--- config.mk ---
export PLATFORM = asap7
export DESIGN_NAME = traffic_phase_ctrl_flat
export DESIGN_NICKNAME = d
export VERILOG_FILES = /design/src/rtl/traffic_pkg.sv /design/src/rtl/traffic_phase_ctrl_if.sv /design/src/rtl/walk_req_sync.sv /design/src/rtl/traffic_phase_ctrl.sv /design/src/flat_wrapper.sv
export SDC_FILE = /design/constraint.sdc
export NUM_CORES = 1
export LEC_CHECK = 0
export BUFFER_PORTS_ARGS = -buffer_cell BUFx3_ASAP7_75t_R
export CORE_AREA = 1.5 1.5 7.9 8.1
export CORNER = BC
export DETAILED_ROUTE_END_ITERATION = 8
export DIE_AREA = 0 0 9.4 9.6
export HOLD_SLACK_MARGIN = 5.0
export MAX_ROUTING_LAYER = M5
export PLACE_DENSITY = 0.63
export SYNTH_ARGS = -nofsm -noshare
export SYNTH_HDL_FRONTEND = slang
export SYNTH_SLANG_ARGS = --single-unit
--- constraint.sdc ---
# times in ps, capacitances in fF
create_clock -name clk -period 300 [get_ports clk]
set_input_delay 15 -clock clk [delete_from_list [all_inputs] [get_ports clk]]
set_output_delay 15 -clock clk [all_outputs]
set_load 0.5 [all_outputs]
--- src/rtl/traffic_pkg.sv ---
// Shared types and constants for the intersection phase controller.
// TRAFFIC_WALK_FLASH_EN adds the WALK_FLASH state to the enum.
package traffic_pkg;

    localparam int unsigned SEC_W  = 8;
    localparam int unsigned LAMP_W = 8;

    typedef enum logic [2:0] {
        ALL_RED_A  = 3'd0,
        A_GREEN    = 3'd1,
        A_YELLOW   = 3'd2,
        ALL_RED_B  = 3'd3,
        B_GREEN    = 3'd4,
        B_YELLOW   = 3'd5,
        WALK       = 3'd6
`ifdef TRAFFIC_WALK_FLASH_EN
        , WALK_FLASH = 3'd7
`endif
    } state_t;

    localparam int unsigned DEF_GREEN_A_S = 10;
    localparam int unsigned DEF_GREEN_B_S = 10;
    localparam int unsigned DEF_YELLOW_S  = 3;
    localparam int unsigned DEF_ALLRED_S  = 1;
    localparam int unsigned DEF_WALK_S    = 6;
    localparam int unsigned DEF_FLASH_S   = 4;

    // Bit positions inside the registered lamp vector
    localparam logic [2:0] LAMP_GA = 3'd0;
    localparam logic [2:0] LAMP_YA = 3'd1;
    localparam logic [2:0] LAMP_RA = 3'd2;
    localparam logic [2:0] LAMP_GB = 3'd3;
    localparam logic [2:0] LAMP_YB = 3'd4;
    localparam logic [2:0] LAMP_RB = 3'd5;
    localparam logic [2:0] LAMP_GW = 3'd6;
    localparam logic [2:0] LAMP_RW = 3'd7;

    localparam logic [LAMP_W-1:0] LAMP_ALL_RED = 8'hA4;

endpackage

--- src/rtl/traffic_phase_ctrl_if.sv ---
// Tick/request inputs and lamp outputs of the phase controller.
interface traffic_phase_ctrl_if;
    logic tick_1hz;
    logic tick_2hz;
    logic walk_req;
    logic Ga, Ya, Ra;
    logic Gb, Yb, Rb;
    logic Gw, Rw;

    modport master (
        output tick_1hz, tick_2hz, walk_req,
        input  Ga, Ya, Ra, Gb, Yb, Rb, Gw, Rw
    );

    modport slave (
        input  tick_1hz, tick_2hz, walk_req,
        output Ga, Ya, Ra, Gb, Yb, Rb, Gw, Rw
    );
endinterface

--- src/rtl/walk_req_sync.sv ---
// Two-flop synchronizer for the pedestrian button plus a rising-edge detector.
module walk_req_sync (
    input  logic clk,
    input  logic rst,
    input  logic req,
    output logic rise_c
);
    localparam int unsigned SYNC_W = 3;

    logic [SYNC_W-1:0] sync_q, sync_d;

    always_comb begin
        sync_d = {sync_q[SYNC_W-2:0], req};
    end

    always_ff @(posedge clk) begin
        if (rst) sync_q <= '0;
        else     sync_q <= sync_d;
    end

    // Stage 2 is the last metastability-safe bit; stage 3 holds its previous value
    assign rise_c = sync_q[1] & ~sync_q[2];

endmodule

--- src/rtl/traffic_phase_ctrl.sv ---
// Moore phase sequencer for two roads plus a pedestrian crossing.
// TRAFFIC_WALK_FLASH_EN enables the flashing don't-walk interval.
module traffic_phase_ctrl
    import traffic_pkg::*;
#(
    parameter int unsigned GREEN_A_S = DEF_GREEN_A_S,
    parameter int unsigned GREEN_B_S = DEF_GREEN_B_S,
    parameter int unsigned YELLOW_S  = DEF_YELLOW_S,
    parameter int unsigned ALLRED_S  = DEF_ALLRED_S,
    parameter int unsigned WALK_S    = DEF_WALK_S,
    parameter int unsigned FLASH_S   = DEF_FLASH_S
) (
    input  logic                 clk,
    input  logic                 rst,
    traffic_phase_ctrl_if.slave  bus
);

    state_t             state_q, state_d;
    state_t             seq_next_c;
    logic [SEC_W-1:0]   sec_cnt_q, sec_cnt_d;
    logic [SEC_W-1:0]   last_sec_c;
    logic               walk_pending_q, walk_pending_d;
    logic [LAMP_W-1:0]  lamp_q, lamp_d;
    logic               walk_rise_c;
    logic               in_walk_c;
    logic               flash_c;

    walk_req_sync u_walk_req_sync (
        .clk    (clk),
        .rst    (rst),
        .req    (bus.walk_req),
        .rise_c (walk_rise_c)
    );

    // Final second count of the current state
    always_comb begin
        last_sec_c = SEC_W'(ALLRED_S - 1);
        case (state_q)
            A_GREEN:    last_sec_c = SEC_W'(GREEN_A_S - 1);
            A_YELLOW:   last_sec_c = SEC_W'(YELLOW_S - 1);
            B_GREEN:    last_sec_c = SEC_W'(GREEN_B_S - 1);
            B_YELLOW:   last_sec_c = SEC_W'(YELLOW_S - 1);
            WALK:       last_sec_c = SEC_W'(WALK_S - 1);
`ifdef TRAFFIC_WALK_FLASH_EN
            WALK_FLASH: last_sec_c = SEC_W'(FLASH_S - 1);
`endif
            default:    last_sec_c = SEC_W'(ALLRED_S - 1);
        endcase
    end

    // Successor phase once the current one expires
    always_comb begin
        seq_next_c = ALL_RED_A;
        case (state_q)
            ALL_RED_A:  seq_next_c = A_GREEN;
            A_GREEN:    seq_next_c = A_YELLOW;
            A_YELLOW:   seq_next_c = ALL_RED_B;
            ALL_RED_B:  seq_next_c = B_GREEN;
            B_GREEN:    seq_next_c = B_YELLOW;
            B_YELLOW:   seq_next_c = walk_pending_q ? WALK : ALL_RED_A;
`ifdef TRAFFIC_WALK_FLASH_EN
            WALK:       seq_next_c = WALK_FLASH;
`endif
            default:    seq_next_c = ALL_RED_A;
        endcase
    end

`ifdef TRAFFIC_WALK_FLASH_EN
    logic flash_phase_q, flash_phase_d;

    assign in_walk_c = (state_q == WALK) || (state_q == WALK_FLASH);

    // Exit from WALK_FLASH wins over a coincident half-second toggle
    always_comb begin
        flash_phase_d = flash_phase_q;
        if (state_d == WALK_FLASH && state_q != WALK_FLASH)
            flash_phase_d = 1'b1;
        else if (state_q == WALK_FLASH && state_d == WALK_FLASH && bus.tick_2hz)
            flash_phase_d = ~flash_phase_q;
    end

    always_ff @(posedge clk) begin
        if (rst) flash_phase_q <= 1'b1;
        else     flash_phase_q <= flash_phase_d;
    end

    assign flash_c = flash_phase_d;
`else
    logic                  unused_tick_2hz;
    localparam int unsigned unused_flash_s = FLASH_S;

    assign unused_tick_2hz = bus.tick_2hz;
    assign in_walk_c       = (state_q == WALK);
    assign flash_c         = 1'b1;
`endif

    // Next state, second counter and walk request latch
    always_comb begin
        state_d        = state_q;
        sec_cnt_d      = sec_cnt_q;
        walk_pending_d = walk_pending_q;

        if (bus.tick_1hz) begin
            if (sec_cnt_q == last_sec_c) begin
                state_d   = seq_next_c;
                sec_cnt_d = '0;
            end else begin
                sec_cnt_d = sec_cnt_q + SEC_W'(1);
            end
        end

        if (walk_rise_c && !in_walk_c)
            walk_pending_d = 1'b1;
        if (state_d == WALK && state_q != WALK)
            walk_pending_d = 1'b0;
    end

    // Lamps are decoded from the next state so they register alongside it
    always_comb begin
        lamp_d          = '0;
        lamp_d[LAMP_RA] = 1'b1;
        lamp_d[LAMP_RB] = 1'b1;
        lamp_d[LAMP_RW] = 1'b1;
        case (state_d)
            A_GREEN:    begin lamp_d[LAMP_GA] = 1'b1; lamp_d[LAMP_RA] = 1'b0; end
            A_YELLOW:   begin lamp_d[LAMP_YA] = 1'b1; lamp_d[LAMP_RA] = 1'b0; end
            B_GREEN:    begin lamp_d[LAMP_GB] = 1'b1; lamp_d[LAMP_RB] = 1'b0; end
            B_YELLOW:   begin lamp_d[LAMP_YB] = 1'b1; lamp_d[LAMP_RB] = 1'b0; end
            WALK:       begin lamp_d[LAMP_GW] = 1'b1; lamp_d[LAMP_RW] = 1'b0; end
`ifdef TRAFFIC_WALK_FLASH_EN
            WALK_FLASH: lamp_d[LAMP_RW] = flash_c;
`endif
            default:    lamp_d[LAMP_RW] = flash_c | ~in_walk_c | 1'b1;
        endcase
    end

    always_ff @(posedge clk) begin
        if (rst) begin
            state_q        <= ALL_RED_A;
            sec_cnt_q      <= '0;
            walk_pending_q <= 1'b0;
            lamp_q         <= LAMP_ALL_RED;
        end else begin
            state_q        <= state_d;
            sec_cnt_q      <= sec_cnt_d;
            walk_pending_q <= walk_pending_d;
            lamp_q         <= lamp_d;
        end
    end

    assign bus.Ga = lamp_q[LAMP_GA];
    assign bus.Ya = lamp_q[LAMP_YA];
    assign bus.Ra = lamp_q[LAMP_RA];
    assign bus.Gb = lamp_q[LAMP_GB];
    assign bus.Yb = lamp_q[LAMP_YB];
    assign bus.Rb = lamp_q[LAMP_RB];
    assign bus.Gw = lamp_q[LAMP_GW];
    assign bus.Rw = lamp_q[LAMP_RW];

endmodule
--- src/flat_wrapper.sv ---
// flat-port wrapper written by rule: the top's interface ports become plain ports
module traffic_phase_ctrl_flat import traffic_pkg::*;
#(
    parameter int unsigned GREEN_A_S = DEF_GREEN_A_S,
    parameter int unsigned GREEN_B_S = DEF_GREEN_B_S,
    parameter int unsigned YELLOW_S  = DEF_YELLOW_S,
    parameter int unsigned ALLRED_S  = DEF_ALLRED_S,
    parameter int unsigned WALK_S    = DEF_WALK_S,
    parameter int unsigned FLASH_S   = DEF_FLASH_S
)
  (clk, rst, bus_tick_1hz, bus_tick_2hz, bus_walk_req, bus_Ga, bus_Ya, bus_Ra, bus_Gb, bus_Yb, bus_Rb, bus_Gw, bus_Rw);
  traffic_phase_ctrl_if bus_i ();
  input  logic clk;
  input  logic rst;
  input wire logic [$bits(bus_i.tick_1hz)-1:0] bus_tick_1hz;
  input wire logic [$bits(bus_i.tick_2hz)-1:0] bus_tick_2hz;
  input wire logic [$bits(bus_i.walk_req)-1:0] bus_walk_req;
  output wire logic [$bits(bus_i.Ga)-1:0] bus_Ga;
  output wire logic [$bits(bus_i.Ya)-1:0] bus_Ya;
  output wire logic [$bits(bus_i.Ra)-1:0] bus_Ra;
  output wire logic [$bits(bus_i.Gb)-1:0] bus_Gb;
  output wire logic [$bits(bus_i.Yb)-1:0] bus_Yb;
  output wire logic [$bits(bus_i.Rb)-1:0] bus_Rb;
  output wire logic [$bits(bus_i.Gw)-1:0] bus_Gw;
  output wire logic [$bits(bus_i.Rw)-1:0] bus_Rw;
  assign bus_i.tick_1hz = bus_tick_1hz;
  assign bus_i.tick_2hz = bus_tick_2hz;
  assign bus_i.walk_req = bus_walk_req;
  assign bus_Ga = bus_i.Ga;
  assign bus_Ya = bus_i.Ya;
  assign bus_Ra = bus_i.Ra;
  assign bus_Gb = bus_i.Gb;
  assign bus_Yb = bus_i.Yb;
  assign bus_Rb = bus_i.Rb;
  assign bus_Gw = bus_i.Gw;
  assign bus_Rw = bus_i.Rw;
  traffic_phase_ctrl #(.GREEN_A_S(GREEN_A_S), .GREEN_B_S(GREEN_B_S), .YELLOW_S(YELLOW_S), .ALLRED_S(ALLRED_S), .WALK_S(WALK_S), .FLASH_S(FLASH_S)) u_core (.clk(clk), .rst(rst), .bus(bus_i));
endmodule
==> results.toml, run 1 <==
[sta]
min_period_over_period_pct = 81.0
setup_violations = 0
fin_skew_ps = 2.78
period_needed_ps = 243
tns_ps = 0
worst_pin_slew_ps = 86.7
slew_violations = 0
fmax_ghz = 4.11
hold_viol = 0
rsz0062_at_grt = "false"
relSlewSlack_pct = 72.9

[detailed_routing]
firstDrtPassIters = 4
wl_per_cell_um = 1.30
route.detailed.drc = 0
detail-route-antenna-nets = 0
drtIter0Drc = 18
routed_wirelength_um = 236
vias = 978
viasPerCell = 5.37

[floorplanning]
initial_core_util_pct = 38.0
die_w_um = 9.40
core_area_um2 = 41.3
row_count = 24
dieArea_um2 = 90.2
ioPinCount = 13
die_h_um = 9.60

[yosys]
yosysTopAreaCell = "DFFHQNx1"
avgSynthCellArea_um2 = 0.133
synth-xor-area-share_pct = 5.11
synthAdderAreaFrac_pct = 0
yosysUniqueCellTypes = 28
synthTopCellsByArea = "DFFHQNx1 43%, AND3x1 5.6%, NAND2x1 5.6%"
yosys_register_bits = 23
synth_compound_area_share_pct = 14.0
synth_comb_area_leader = "simple AND/OR/NAND/NOR gates"
synth_simple_gate_area_share_pct = 30.0
syn-cell-area_um2 = 15.7
syn-num-nets = 123
syn-instance-count = 118
synth_warnings = 1
synth_top_area_share_pct = 42.7
seq_area_frac_synth_pct = 42.7

[setup_path]
cp.arrival_ps = 271
cp-start-kind = "flop"
critPathLaunch = "u_core.state_q[1]"
crit_type = "reg2reg"
critPathMaxFanout = 10
r2r_start = "u_core.state_q[1]"
required_ps = 328
end_kind = "flop"

[cells_and_area]
num_antenna_cells = 0
seq_area_um2 = 6.71
instances_no_fill = 182
drive_gt1_share_pct = 33.6
fill_cells = 196
layout_common_cells = "23 x DFFHQNx1, 13 x INVx1, 12 x BUFx3"
multiInputGateArea_um2 = 7.71
syn_to_final_growth_pct = 17.2
final_common_cell = "DFFHQNx1"
nets = 140

[flow_run]
cap_violations = 0

[place]
io_buffers = 11
hpwl_um = 172
dp_cells = 173
place_congestion = 0.503

[pwr]
netSwitchingFraction_pct = 26.8
p_sw_uw = 68.6
powerDensity_mw_per_mm2 = 13900
power_leakage_uw = 0.0115
ir_worst_vdd_mv = 2.38
p_comb_share_pct = 20.5
clock_power_share_pct = 28.6
power_frac_seq_pct = 51.0
internal_power_uw = 187

[clocking]
clk_latency_ps = 36
cts_tree = "built"
clkTransAtPathRegs_ps = 29
cts_resized = 0
cts_buffers = 3
cts_max_path_buffers = 2
cts.sinks = 23
h-tree-depth = 1
clockRootBuffer = "BUFx2"

[run_status]
status = "finished, final reports clean"

[grt]
track_usage_pct = 4.38
grt_max_degree = 16
grt_pass1_wl_um = 392
first_global_vias = 972
grt.overflow.total = 0

[hold_path]
min_from = "rst"
hold_class = "in2reg"
## synth_stat cells
cell type and n:
OA21x2 2, AND5x1 1, NAND2x2 1, BUFx12f 1
INVx8 1, AND2x2 6, NAND3x1 1, AOI21x1 3
AND4x1 3, AO21x1 5, OAI21x1 2, INVx1 13
AND3x2 1, AND3x1 10, NAND2x1 10, OR3x1 6
AOI211x1 1, DFFHQNx1 23, AO32x1 3, OR2x2 4
BUFx3 1, XNOR2x2 4, XOR2x2 1, BUFx2 3
OR4x1 2, AO21x2 1, OA211x2 3, NOR2x1 6
## what timing repair did
| action | CTS | global route |
|---|---|---|
| hold endpoints to repair | 6 | 0 |
| setup buffers | 0 | 0 |
| hold buffers | 5 | 0 |
| endpoints found under the setup margin | 0 | 0 |
## cell type report
cell class	instances	area share, %
Clock buffer	4	2.46
Inverter	14	3.88
Multi-Input combinational cell	76	41.9
Sequential cell	23	36.5
Tap cell	48	7.61
Timing Repair Buffer	17	7.69
## final timing paths
| kind | slack, ps | cells past startpoint | endpoint |
|---|---|---|---|
| worst max register to register | 57 | 7 | u_core.lamp_q[0] |
| worst max-delay path | 57 | 7 | u_core.lamp_q[0] |
| worst min-delay path | 8 | 4 | u_core.lamp_q[6] |
| worst min register to register | 34 | 1 | u_core.u_walk_req_sync.sync_q[1] |
## power by group through the flow
stage | registers, uW | logic, uW | clock network, uW
global placement | 135 | 50.4 | 0
CTS | 130 | 52.4 | 73.7
global route | 131 | 54.4 | 77.5
finish | 130 | 52.3 | 73.0
floorplan | 133 | 46.8 | 0
detailed placement | 135 | 50.8 | 0
## logic make-up (layout without fill, tap and decap cells)
logic type / after synthesis / after routing
simple gates: 51 / 51
buf+inv: 19 / 35
compound gates: 20 / 20
xor+xnor: 5 / 5
flops: 23 / 23
## per-layer routing
metal	track usage, %	up-vias	share of wire, %	wire [um]
M2	6.44	510	39	91
M5	1.30	0	2.1	5
M7	-	-	0	0
M6	-	0	0	0
M4	1.04	8	5.9	14
M3	7.46	33	53	125
M1	-	427	-	-
## sequential cells by signal, summed over array words and instances (netlist names)
| name | cells |
|---|---|
| u_core.lamp_q | 8 |
| u_core.sec_cnt_q | 8 |
| u_core.state_q | 3 |
| u_core.u_walk_req_sync.sync_q | 3 |
| u_core.walk_pending_q | 1 |
## worst max-delay path, stage by stage, from the launching register on
cell	delay [ps]
DFFHQNx1	77
NOR2x1	21
NAND2x1	15
XNOR2x2	23
AND4x1	32
NAND2x2	18
XNOR2x2	26
AND4x1	22
## metrics by stage
step	instance area (um2)	total power [uW]	setup slack, ps	hold slack, ps	utilization (%)
2_1_floorplan	15.7	179	85.0	17.2	-
3_3_place_gp	17.6	185	55.0	26.0	42.6
3_5_place_dp	17.6	186	54.8	26.1	42.6
4_1_cts	18.4	257	57.0	6.89	44.6
5_1_grt	18.4	263	49.8	5.90	44.6
6_report	18.4	256	56.9	7.82	44.6
No activity file was read; power rests on OpenSTA's default activity.
==> inputs of run 2 (changes only) <==
clock period = 240 ps   (was 300 ps; I/O delays follow)
==> results.toml, run 2 (synthesis gave the netlist of run 1 again) <==
[pwr]
power_leakage_uw = 0.0121
p_sw_uw = 86.2
clock_power_share_pct = 28.2
netSwitchingFraction_pct = 26.8
powerDensity_mw_per_mm2 = 17100
ir_worst_vdd_mv = 3.06
p_comb_share_pct = 22.1
total_power_uw = 322
power_frac_seq_pct = 49.7
internal_power_uw = 235

[cells_and_area]
final_common_cell = "DFFHQNx1"
reg_top3 = "u_core.lamp_q x8, u_core.sec_cnt_q x8"
nets = 144
layout_common_cells = "23 x DFFHQNx1, 14 x BUFx3, 13 x INVx1"
drive_gt1_share_pct = 35.5
syn_to_final_growth_pct = 19.7
instances_no_fill = 186
num_antenna_cells = 0

[setup_path]
cp.arrival_ps = 248
cpPeakStageDelay_ps = 43
rr_worst_depth = 8
crit_type = "reg2reg"
crit_family = "simple AND/OR/NAND/NOR gates"
r2r-end = "u_core.lamp_q[4]"
crit_buf_inv = 1
path_cells = "BUFx6f > NOR2x1 > NAND2x1 > XNOR2x2 > AND4x1 > NAND2x2 > XNOR2x2 > AND4x1"
r2r_setup_slack_ps = 19
r2r_start = "u_core.state_q[1]"
required_ps = 267
critPathMaxFanout = 10
critPathSlowestCell = "DFFHQNx1"
cp-start-kind = "flop"
end_kind = "flop"

[detailed_routing]
detail-route-antenna-nets = 0
routed_wirelength_um = 246
vias = 1053
firstDrtPassIters = 2
drtIter0Drc = 8
wl_per_cell_um = 1.32
route.detailed.drc = 0
viasPerCell = 5.66

[grt]
use_m4_pct = 1.09
use_m2_pct = 7.00
track_usage_pct = 4.67
grt_most_used_layer = "M3"
grt_pass1_wl_um = 417
grt_use_m3_pct = 7.92
first_global_vias = 1034
grt_max_degree = 16
grt.overflow.total = 0

[clocking]
cts_buffers = 3
cts.sinks = 23
clk_latency_ps = 37
clockRootBuffer = "BUFx2"
cts_resized = 0
h-tree-depth = 1
cts_max_path_buffers = 2
cts_tree = "built"
clkTransAtPathRegs_ps = 30

[floorplanning]
die_w_um = 9.40
die_h_um = 9.60
dieArea_um2 = 90.2
initial_core_util_pct = 38.0
row_count = 24
ioPinCount = 13
core_area_um2 = 41.3

[sta]
worst_pin_slew_ps = 72.7
hold_viol = 0
tns_ps = 0
rsz0062_at_grt = "false"
setup_violations = 0
fmax_ghz = 4.53
period_needed_ps = 221
slew_violations = 0
relSlewSlack_pct = 77.3
min_period_over_period_pct = 92.0
setup_ws_ps = 19.2
fin_skew_ps = 3.95

[hold_path]
hold_class = "in2reg"
whs_endpoint = "u_core.u_walk_req_sync.sync_q[0]"
min_from = "bus_walk_req"
min_path_cells = 4

[place]
hpwl_um = 180
io_buffers = 11
place_congestion = 0.507
dp_cells = 176
post-place-ws_ps = 18.6

[flow_run]
cap_violations = 0

[run_status]
status = "finished, final reports clean"
==> run 2: changes by cell type in the layout (fill, tap and decap cells not counted), sizes merged <==
cell	before	now
BUF	21	25
==> run 2: per-stage QoR <==
stage / utilization (%) / hold slack, ps / instance area, um2
2_1_floorplan: - / 14.2 / 15.7
3_3_place_gp: 43.4 / 23.0 / 17.9
3_5_place_dp: 43.4 / 23.7 / 17.9
4_1_cts: 45.5 / 6.43 / 18.8
5_1_grt: 45.5 / 5.77 / 18.8
6_report: 45.5 / 7.13 / 18.8
==> run 2: tightest hold or removal path, stage by stage <==
cell and delay, ps:
BUFx2 11, BUFx3 11, BUFx2 12, AND2x2 12
==> run 2: area by class of cell <==
type                       count  area [um2]
multi-input combinational     76        7.71
fill                         211        22.5
timing repair buffer          21        1.81
tap                           48        1.40
sequential                    23        6.71
clock buffer                   4       0.452
inverter                      14       0.714
==> run 2: worst max-delay path by stage <==
stage                  endpoint  depth (start not counted)              start  slack (ps)
6_report       u_core.lamp_q[4]                          8  u_core.state_q[1]          19
3_5_place_dp   u_core.lamp_q[3]                          8  u_core.state_q[1]          19
2_1_floorplan  u_core.lamp_q[3]                          8  u_core.state_q[1]          25
3_3_place_gp   u_core.lamp_q[3]                          8  u_core.state_q[1]          20
4_1_cts        u_core.lamp_q[4]                          8  u_core.state_q[1]          20
5_1_grt        u_core.lamp_q[0]                          8  u_core.state_q[1]          13
==> run 2: per-layer routing <==
| layer | share of wire [%] | routed length [um] |
|---|---|---|
| M4 | 5.7 | 14 |
| M7 | 0 | 0 |
| M2 | 40 | 98 |
| M6 | 0 | 0 |
| M5 | 2.0 | 5 |
| M3 | 52 | 128 |
==> run 2: repair_timing <==
item | CTS | global route
endpoints found under the hold margin | 7 | 0
hold buffers | 6 | 0
setup buffers | 0 | 0
==> run 2: power by group through the flow <==
stage / registers, uW / clock network (uW) / logic [uW]
2_1_floorplan: 166 / 0 / 58.5
3_3_place_gp: 165 / 0 / 68.2
3_5_place_dp: 166 / 0 / 68.8
4_1_cts: 160 / 92.2 / 71.4
5_1_grt: 160 / 95.5 / 74.2
6_report: 160 / 90.8 / 71.1
==> inputs of run 3 (changes only) <==
REMOVE_ABC_BUFFERS = 1   (was default)
==> results.toml, run 3 (synthesis gave the netlist of run 1 again) <==
[run_status]
status = "finished, final reports clean"

[detailed_routing]
wl_m4_um = 9
wl_per_cell_um = 1.27
firstDrtPassIters = 4
routed_wirelength_um = 237
drtIter0Drc = 11
wl_m3_um = 116
wl_m2_um = 104
route.detailed.drc = 0
highest_layer = "M5"
vias = 993
detail-route-antenna-nets = 0
viasPerCell = 5.34

[cells_and_area]
nets = 144
syn_to_final_growth_pct = 19.7
utilization_pct = 45.5
layout_common_cells = "23 x DFFHQNx1, 14 x BUFx3, 13 x INVx1"
num_antenna_cells = 0
final_common_cell = "DFFHQNx1"
drive_gt1_share_pct = 35.5
reg_top3 = "u_core.lamp_q x8, u_core.sec_cnt_q x8"
fill_cells = 209

[clocking]
clockRootBuffer = "BUFx2"
postCtsSetupBuffers = 0
cts.sinks = 23
cts_buffers = 3
clk_latency_ps = 36
clkTransAtPathRegs_ps = 30
cts_max_path_buffers = 2
cts_tree = "built"
h-tree-depth = 1

[setup_path]
cp-start-kind = "flop"
critPathMaxFanout = 9
required_ps = 269
cp.arrival_ps = 254
end_kind = "flop"
crit_type = "reg2reg"

[pwr]
power_leakage_uw = 0.0120
powerDensity_mw_per_mm2 = 17200
total_power_uw = 323
ir_worst_vdd_mv = 2.77

[place]
place_congestion = 0.506
post-place-ws_ps = 14.2
io_buffers = 11
hpwl_um = 180

[sta]
tns_ps = 0
relSlewSlack_pct = 78.0
period_needed_ps = 225
worst_pin_slew_ps = 70.5
slew_violations = 0
rsz0062_at_grt = "false"
min_period_over_period_pct = 93.8
hold_viol = 0
fmax_ghz = 4.44
setup_violations = 0
setup_ws_ps = 14.9
fin_skew_ps = 3.35

[floorplanning]
initial_core_util_pct = 38.0
die_w_um = 9.40
die_h_um = 9.60
row_count = 24
dieArea_um2 = 90.2
core_area_um2 = 41.3
ioPinCount = 13

[grt]
track_usage_pct = 4.49
grt.overflow.total = 0
first_global_vias = 938
grt_max_degree = 16
grt_pass1_wl_um = 402

[flow_run]
cap_violations = 0

[hold_path]
hold_class = "in2reg"
run 3: cell counts in the layout (fill, tap and decap cells not counted):
No cell type changed its count.
run 3: area by class of cell:
cell class / count / area, um2 / share of cell area [%]
sequential: 23 / 6.71 / 35.7
multi-input combinational: 76 / 7.71 / 41.0
inverter: 14 / 0.714 / 3.80
clock buffer: 4 / 0.452 / 2.40
tap: 48 / 1.40 / 7.45
timing repair buffer: 21 / 1.81 / 9.62
run 3: per-stage QoR:
stage          hold WS [ps]  instance area, um2  instances
6_report               6.85                18.8        186
3_3_place_gp           23.2                17.9        176
2_1_floorplan          6.73                15.1        113
5_1_grt                5.92                18.8        186
4_1_cts                6.87                18.8        186
3_5_place_dp           23.6                17.9        176
run 3: path summary, 6_finish.rpt:
kind | start | endpoint | slack, ps | cells past startpoint
max reg2reg | u_core.state_q[1] | u_core.lamp_q[3] | 15 | 8
max | u_core.state_q[1] | u_core.lamp_q[3] | 15 | 8
min | bus_walk_req | u_core.u_walk_req_sync.sync_q[0] | 7 | 4
min reg2reg | u_core.u_walk_req_sync.sync_q[0] | u_core.u_walk_req_sync.sync_q[1] | 34 | 1
run 3: repair_timing:
item	CTS	global route
resized for setup	0	0
hold endpoints to repair	7	0
hold buffers	6	0
run 3: metal layers:
layer / track usage, % / vias to the layer above
M4: 1.04 / 7
M3: 6.82 / 26
M2: 7.49 / 525
M7: - / -
M6: - / 0
M1: - / 435
M5: 1.39 / 0
run 3: critical path: stages (launching register included):
cell and delay [ps]:
DFFHQNx1 47, BUFx6f 20, INVx8 7, OR4x1 25, OA211x2 27, AOI211x1 22
AND3x2 32, AND2x2 18, OA211x2 18
run 3: power breakdown:
group	internal (uW)	switching (uW)	total, uW	leakage [uW]
logic	35.7	33.2	68.9	0.00800
clock network	45.4	46.0	91.3	0.000359
registers	155	7.08	162	0.00366
total	236	86.2	323	0.0120
